### src/rtl/video_render_pkg.sv
// rtl/video_render_pkg.sv - shared constants and helpers for the pixel renderer
package video_render_pkg;

  localparam logic [1:0] MODE_ZX    = 2'd0;
  localparam logic [1:0] MODE_P16   = 2'd1;
  localparam logic [1:0] MODE_HIRES = 2'd2;

  localparam int GRP_LEN_7  = 16;
  localparam int GRP_LEN_14 = 32;

  localparam int ATTR_INK_LSB   = 0;
  localparam int ATTR_PAPER_LSB = 3;
  localparam int ATTR_BRIGHT    = 6;
  localparam int ATTR_FLASH     = 7;

  // The reserved encoding renders as ZX.
  function automatic logic [1:0] norm_mode(input logic [1:0] m);
    return (m == 2'd3) ? MODE_ZX : m;
  endfunction

endpackage

### src/rtl/video_render_zx_attr_decode.sv
// rtl/video_render_zx_attr_decode.sv - ZX-style attribute decode shared by ZX and HIRES
module zx_attr_decode
  import video_render_pkg::*;
(
  input  logic [7:0] attr,
  input  logic       pix_bit,
  input  logic       flash,
  output logic [3:0] colour
);

  logic [2:0] ink;
  logic [2:0] paper;
  logic       swap;
  logic       use_ink;

  always_comb begin
    ink     = attr[ATTR_INK_LSB +: 3];
    paper   = attr[ATTR_PAPER_LSB +: 3];
    swap    = attr[ATTR_FLASH] & flash;
    use_ink = pix_bit ^ swap;
    colour  = {attr[ATTR_BRIGHT], use_ink ? ink : paper};
  end

endmodule

### src/rtl/video_render.sv
// rtl/video_render.sv - serialises fetched 64-bit groups into per-pixel palette indices
module video_render
  import video_render_pkg::*;
(
  input  logic        clk,
  input  logic        rst,
  input  logic        fetch_sync,
  input  logic [63:0] pic_bits,
  input  logic        stb7,
  input  logic        stb14,
  input  logic [1:0]  mode,
  input  logic        flash,
  input  logic        pix_win,
  input  logic [3:0]  border,
  output logic [3:0]  colour,
  output logic        underrun
);

  logic        fetch_sync_d;
  logic        ld_pend;
  logic        grp_done;
  logic        loaded_once;
  logic [1:0]  cur_mode;
  logic [4:0]  pix_cnt;
  logic [63:0] pix_buf;

  logic [1:0]  new_mode;
  logic        strb_new;
  logic        strb_cur;
  logic        load;
  logic        advance;
  logic        starve;
  logic [4:0]  last_idx;

  logic [63:0] sel_buf;
  logic [1:0]  sel_mode;
  logic [4:0]  sel_p;
  logic [2:0]  bm_idx;
  logic [2:0]  at_idx;
  logic [7:0]  bm_byte;
  logic [7:0]  at_byte;
  logic [7:0]  p16_byte;
  logic [3:0]  p16_nib;
  logic        pix_bit;
  logic [3:0]  zx_colour;
  logic [3:0]  next_pix;

  // The loading strobe follows the incoming mode; strobes within a group follow the captured one.
  always_comb begin
    new_mode = norm_mode(mode);
    strb_new = (new_mode == MODE_HIRES) ? stb14 : stb7;
    strb_cur = (cur_mode == MODE_HIRES) ? stb14 : stb7;
    load     = strb_new & (ld_pend | fetch_sync_d);
    last_idx = (cur_mode == MODE_HIRES) ? 5'(GRP_LEN_14 - 1) : 5'(GRP_LEN_7 - 1);
    advance  = strb_cur & ~load & ~grp_done & (pix_cnt != last_idx);
    starve   = strb_cur & ~load & ~advance;
  end

  always_comb begin
    sel_buf  = load ? pic_bits : pix_buf;
    sel_mode = load ? new_mode : cur_mode;
    sel_p    = load ? 5'd0 : pix_cnt + 5'd1;
    if (sel_mode == MODE_HIRES) begin
      bm_idx = {1'b0, sel_p[4:3]};
      at_idx = {1'b1, sel_p[4:3]};
    end else begin
      bm_idx = {2'b00, sel_p[3]};
      at_idx = {2'b01, sel_p[3]};
    end
    bm_byte  = sel_buf[{bm_idx, 3'b000} +: 8];
    at_byte  = sel_buf[{at_idx, 3'b000} +: 8];
    pix_bit  = bm_byte[~sel_p[2:0]];
    p16_byte = sel_buf[{sel_p[3:1], 3'b000} +: 8];
    p16_nib  = sel_p[0] ? p16_byte[3:0] : p16_byte[7:4];
    next_pix = (sel_mode == MODE_P16) ? p16_nib : zx_colour;
  end

  zx_attr_decode u_attr (
    .attr    (at_byte),
    .pix_bit (pix_bit),
    .flash   (flash),
    .colour  (zx_colour)
  );

  always_ff @(posedge clk or posedge rst) begin
    if (rst) begin
      fetch_sync_d <= 1'b0;
      ld_pend      <= 1'b0;
      grp_done     <= 1'b1;
      loaded_once  <= 1'b0;
      cur_mode     <= MODE_ZX;
      pix_cnt      <= 5'd0;
      pix_buf      <= 64'd0;
      colour       <= 4'd0;
      underrun     <= 1'b0;
    end else begin
      fetch_sync_d <= fetch_sync;
      underrun     <= 1'b0;
      // A fresh fetch always re-arms the load, so newer data replaces any unconsumed group.
      if (fetch_sync)
        ld_pend <= 1'b1;
      else if (load)
        ld_pend <= 1'b0;

      if (load) begin
        pix_buf     <= pic_bits;
        cur_mode    <= new_mode;
        pix_cnt     <= 5'd0;
        grp_done    <= 1'b0;
        loaded_once <= 1'b1;
        colour      <= pix_win ? next_pix : border;
      end else if (advance) begin
        pix_cnt <= pix_cnt + 5'd1;
        colour  <= pix_win ? next_pix : border;
      end else if (starve) begin
        grp_done <= 1'b1;
        colour   <= pix_win ? 4'd0 : border;
        underrun <= loaded_once;
      end
    end
  end

endmodule

### config.mk
export PLATFORM = asap7
export DESIGN_NAME = video_render
export DESIGN_NICKNAME = d
export VERILOG_FILES = /design/src/rtl/video_render_pkg.sv /design/src/rtl/video_render_zx_attr_decode.sv /design/src/rtl/video_render.sv
export SDC_FILE = /design/constraint.sdc
export NUM_CORES = 1
export LEC_CHECK = 0
export ABC_AREA = 1
export BUFFER_PORTS_ARGS = -buffer_cell BUFx3_ASAP7_75t_R
export CELL_PAD_IN_SITES_DETAIL_PLACEMENT = 1
export CELL_PAD_IN_SITES_GLOBAL_PLACEMENT = 2
export CORE_MARGIN = 1.5
export CORE_UTILIZATION = 25
export CORNER = BC
export DETAILED_ROUTE_END_ITERATION = 10
export PLACE_DENSITY_LB_ADDON = 0.1
export SKIP_LAST_GASP = 1
export SYNTH_ARGS = -nofsm -noshare
export SYNTH_HDL_FRONTEND = slang
export SYNTH_SLANG_ARGS = --single-unit
### constraint.sdc
# times in ps, capacitances in fF
create_clock -name clk -period 715 [get_ports clk]
set_input_delay 143 -clock clk [delete_from_list [all_inputs] [get_ports clk]]
set_output_delay 143 -clock clk [all_outputs]
set_load 3 [all_outputs]
==> results of run 1 <==
## through the flow
step	util	std cells
floorplan	-	821
global placement	0.2887	1003
detailed placement	0.2887	1003
CTS	0.2941	1018
global route	0.2941	1018
finish	0.2941	1018
## worst max-delay path, delay by kind of cell
family	cells	cell delay, ps
buf+inv	5	189
simple gates	2	31
compound gates	8	144
## final timing paths
| path | from | endpoint | slack (ps) | cells past startpoint |
|---|---|---|---|---|
| max | mode[1] | colour[0]$_DFFE_PP0P_ | 218 | 15 |
| min | loaded_once$_DFFE_PP0P_ | loaded_once$_DFFE_PP0P_ | 38 | 1 |
| max reg2reg | ld_pend$_DFFE_PP0P_ | colour[0]$_DFFE_PP0P_ | 274 | 16 |
| min reg2reg | loaded_once$_DFFE_PP0P_ | loaded_once$_DFFE_PP0P_ | 38 | 1 |
| max in group asynchronous | rst | pix_buf[3]$_DFF_PP0_ | 499 | 3 |
| min in group asynchronous | rst | underrun$_DFF_PP0_ | 108 | 2 |
## routing by layer
layer	up-vias	routed length, um	track usage
M7	-	0	0
M6	0	0	0
M5	0	86	0.01967
M4	68	108	0.01641
M3	185	1276	0.1347
M2	3853	1092	0.1439
M1	2577	-	-
## final cells by class
class / instances / area [sq um]
Multi-Input combinational cell: 514 / 51.55
Tap cell: 138 / 4.024
Clock inverter: 1 / 0.07290
Tie cell: 80 / 3.499
Clock buffer: 14 / 1.866
Sequential cell: 80 / 30.33
Timing Repair Buffer: 92 / 8.106
Inverter: 99 / 4.418
Fill cell: 1999 / 249.2
## cells in the final DEF, fill, tap and decap left out, types with 5 or more instances in the layout
cell type	Yosys	routed
INVx1	96	95
BUFx4	0	9
AO21x1	58	58
BUFx3	17	91
AOI21x1	55	55
NAND2x1	121	120
TIEHIx1	1	80
AND3x1	6	6
NAND3x1	5	5
OA211x2	5	5
OAI21x1	74	74
AND2x2	23	23
AO32x1	10	10
NOR2x1	94	94
OA21x2	43	43
DFFASRHQNx1	80	80
## power by group
part | switching, uW | internal (uW)
clock network | 60.4 | 66.9
logic | 239 | 156
registers | 14.7 | 174
## state kept, by name, indices dropped and copies added, names as in the netlist
signal        flops
loaded_once       1
pix_buf          64
fetch_sync_d      1
pix_cnt           5
cur_mode          2
underrun          1
grp_done          1
colour            4
ld_pend           1
## cell families (layout without fill, tap and decap cells)
family                 count (synthesis)  in the layout
AO/OA/AOI/OAI                        254            254
XOR/XNOR                               3              3
buffers and inverters                147            206
flip-flops                            80             80
other                                  1             80
AND/OR/NAND/NOR                      257            257
==> results.toml, run 1 <==
[die]
core_area_sq_um = 353.1
num_rows = 69
die_h_um = 21.99
initial_core_util = 0.2553
dieWidth_um = 21.99
die_area_sq_um = 483.6
io_pins = 82

[drt]
dr.pass1.iters = 3
drc_errors = 0
wl_mm = 2.564
dr.first_iter.drc_count = 101
wl_per_cell_um = 2.519
antenna_left = 0
vias = 6683
viasPerCell = 6.565

[pwr]
p_per_area_nw_per_um2 = 6847
power_uw = 711.2
p_leak_uw = 0.05166
vdd_ir_drop_max_mv = 1.442

[clock_network]
cts.sinks = 80
cts_tree = "done"
cts_resized = 0
clk_pin_slew_ps = 20
ctsHoldBuffers = 0
cts_setup_buffers = 0
cts_buffers = 9
clk_latency_ps = 51
htreeDepth = 3
cts_buffer_depth = 2
clockRootBuffer = "BUFx4"

[setup_path]
crit_top_cell = "AOI21x1"
endpoint_kind = "flip-flop"
required_ps = 751
crit_type = "in2reg"
path_cells = "BUFx3 > INVx1 > OAI21x1 > AOI21x1 > BUFx6f > NOR3x1 > INVx1 > BUFx3 > OA21x2 > AO32x1 > NAND2x1 > AOI21x1 > AOI21x1 > OAI21x1 > AOI21x1"
cp_max_fo = 84
max_stage_delay_ps = 73
slowest_stage = "INVx1"
startpoint_type = "input port"
crit_arrival_ps = 533

[timing]
rsz0062_at_grt = "false"
tns_ps = 0
worst_slack_ps = 217.8
timing.final.crit_share = 0.6954
fin_worst_hold_slack_ps = 37.80
max_freq_mhz = 2011
hold_viol_final = 0
relSlewSlack = 0.3885
setup_violations = 0
slew_violations = 0
period_needed_ps = 497.2
worst_pin_slew_ps = 195.7
finClkSkew_ps = 3.151

[min_path]
min_path_type = "reg2reg"

[synthesis]
synthTopCellsByArea = "DFFASRHQNx1 (34%), NAND2x1 (12%), OAI21x1 (9.6%), NOR2x1 (9.1%), AOI21x1 (7.1%)"
yosysWarningCount = 1
synth_xor_area_frac = 0.005336
synth_fa_ha_area_frac = 0
async_flop_share = 1.000
synth_common_cells = "NAND2x1 (121), INVx1 (96), NOR2x1 (94)"
post-synth-top-area-cell = "DFFASRHQNx1"
yosysSeqAreaShare = 0.3364
yosys.cell_types.count = 28
synth_cells = 742
synth_comb_area_leader = "compound AO/OA/AOI/OAI gates"
synthDominantCellAreaShare = 0.3364
synth_area_sq_um = 90.16
synth_most_common_cell = "NAND2x1"
avgSynthCellArea_sq_um = 0.1215
synthSimpleGateAreaFrac = 0.2571
ys.flop_type = "DFFASRHQNx1"
ys_seq_elements = 80
synth_compound_area_frac = 0.3087

[global_routing]
grt_pass1_vias = 6575
overflow = 0
grt_pass1_wl_mm = 3.817
grt_max_degree = 85
grt.total_usage = 0.06487

[finish]
fin_area_sq_um = 103.9
final_layout_size_suffix_gt1_frac = 0.2170
fin_nets = 953
diodes = 0
synthToLayoutAreaGrowth_pct = 15.20

[placement]
place_ws_ps = 164.1
hpwl_mm = 1.934
port-buffer-count = 81
gp_congestion = 0.5363
place_area_sq_um = 101.9

[run]
max_cap_violations = 0

[outcome]
outcome = "complete, no violations"
Note: power is estimated with default switching activity, not from simulation.
==> run 2: changes to the inputs <==
Clock period 715 ps to 460 ps, I/O delays scaled along.
==> results.toml, run 2 (synthesis gave the netlist of run 1 again) <==
[timing]
worst_pin_slew_ps = 183.5
worst_slack_ps = 81.68
finClkSkew_ps = 2.921
max_freq_mhz = 2643
period_needed_ps = 378.3
tns_ps = 0
relSlewSlack = 0.4265
setup_violations = 0
fin_worst_hold_slack_ps = 37.89
rsz0062_at_grt = "false"
hold_viol_final = 0
timing.final.crit_share = 0.8224
slew_violations = 0

[drt]
vias = 6810
drc_errors = 0
wl_m2_mm = 1.167
dr.pass1.iters = 3
antenna_left = 0
route.m3.wl_mm = 1.329
route.m4.wl_um = 124
wl_mm = 2.696
wl_per_cell_um = 2.620
dr.first_iter.drc_count = 92
viasPerCell = 6.618

[pwr]
p_leak_uw = 0.05299
vdd_ir_drop_max_mv = 2.190
p_per_area_nw_per_um2 = 10440
power_uw = 1095

[setup_path]
critical_path.startpoint = "mode[1]"
crit_arrival_ps = 415
crit_type = "in2reg"
startpoint_type = "input port"
endpoint_kind = "flip-flop"
r2r_start = "ld_pend$_DFFE_PP0P_"
required_ps = 497
cp_max_fo = 37

[die]
die_area_sq_um = 483.6
io_pins = 82
core_area_sq_um = 353.1
die_h_um = 21.99
initial_core_util = 0.2553
num_rows = 69
dieWidth_um = 21.99

[global_routing]
grt_max_degree = 49
overflow = 0
grt.total_usage = 0.06891
grt_pass1_wl_mm = 4.028
grt_pass1_vias = 6660

[placement]
gp_congestion = 0.5489
place_ws_ps = 36.90
place_area_sq_um = 103.2
port-buffer-count = 81
hpwl_mm = 2.031

[finish]
final_layout_size_suffix_gt1_frac = 0.2267
layout_common_cells = "NAND2x1 (120), INVx1 (95), NOR2x1 (94), BUFx3 (94)"
fin_nets = 963
reg_top3 = "pix_buf (64), pix_cnt (5), colour (4)"
top_register = "pix_buf"
final_common_cell = "NAND2x1"
diodes = 0
fin_area_sq_um = 104.9
largest_register_ffs = 64
synthToLayoutAreaGrowth_pct = 16.35

[clock_network]
cts_buffer_depth = 2
cts_tree = "done"
cts_buffers = 9
cts_setup_buffers = 0
cts_resized = 0
clk_latency_ps = 51
ctsHoldBuffers = 0
clk_pin_slew_ps = 19
clockRootBuffer = "BUFx4"
htreeDepth = 3
cts.sinks = 80

[outcome]
outcome = "complete, no violations"

[min_path]
holdCritStartpoint = "loaded_once$_DFFE_PP0P_"
min_path_type = "reg2reg"

[run]
max_cap_violations = 0
==> run 2: final cells by class <==
class | count | area, sq um
sequential | 80 | 30.33
fill | 2001 | 248.2
inverter | 99 | 4.418
timing repair buffer | 102 | 9.390
tap | 138 | 4.024
clock inverter | 2 | 0.1458
multi-input combinational | 514 | 51.55
clock buffer | 14 | 1.545
tie | 80 | 3.499
==> run 2: worst paths after layout <==
kind | to | slack, ps | cells past startpoint
hold / removal | loaded_once$_DFFE_PP0P_ | 38 | 1
setup / recovery | colour[0]$_DFFE_PP0P_ | 82 | 19
min in group asynchronous | underrun$_DFF_PP0_ | 66 | 2
max in group asynchronous | pix_buf[29]$_DFF_PP0_ | 298 | 3
setup reg to reg | colour[0]$_DFFE_PP0P_ | 89 | 17
hold reg to reg | loaded_once$_DFFE_PP0P_ | 38 | 1
==> run 2: through the flow <==
stage,util,instances
4_1_cts,0.2971,1029
5_1_grt,0.2971,1029
6_report,0.2971,1029
3_5_place_dp,0.2923,1013
2_1_floorplan,-,821
3_3_place_gp,0.2923,1013
==> run 2: metal layers <==
metal / part of all wire / vias up / GRT usage
M6: 0 / 0 / 0
M2: 0.43 / 3926 / 0.1602
M5: 0.027 / 0 / 0.01909
M1: - / 2598 / -
M7: 0 / - / 0
M3: 0.49 / 223 / 0.1397
M4: 0.046 / 63 / 0.01561
==> run 2: power by group <==
part / switching [uW] / internal (uW)
logic: 377 / 243
registers: 22.9 / 270
clock network: 99.7 / 81.5
==> run 2: critical path, stage by stage <==
cell and delay [ps]:
BUFx3 14, INVx1 11, OAI21x1 17, AOI21x1 29
BUFx6f 27, BUFx6f 25, NAND2x1 25, INVx1 11
OAI21x1 13, AOI21x1 12, OAI21x1 16, INVx1 9
OAI21x1 11, AOI21x1 11, OAI21x1 27, NAND2x2 13
OAI21x1 12, OAI21x1 9, AOI21x1 9
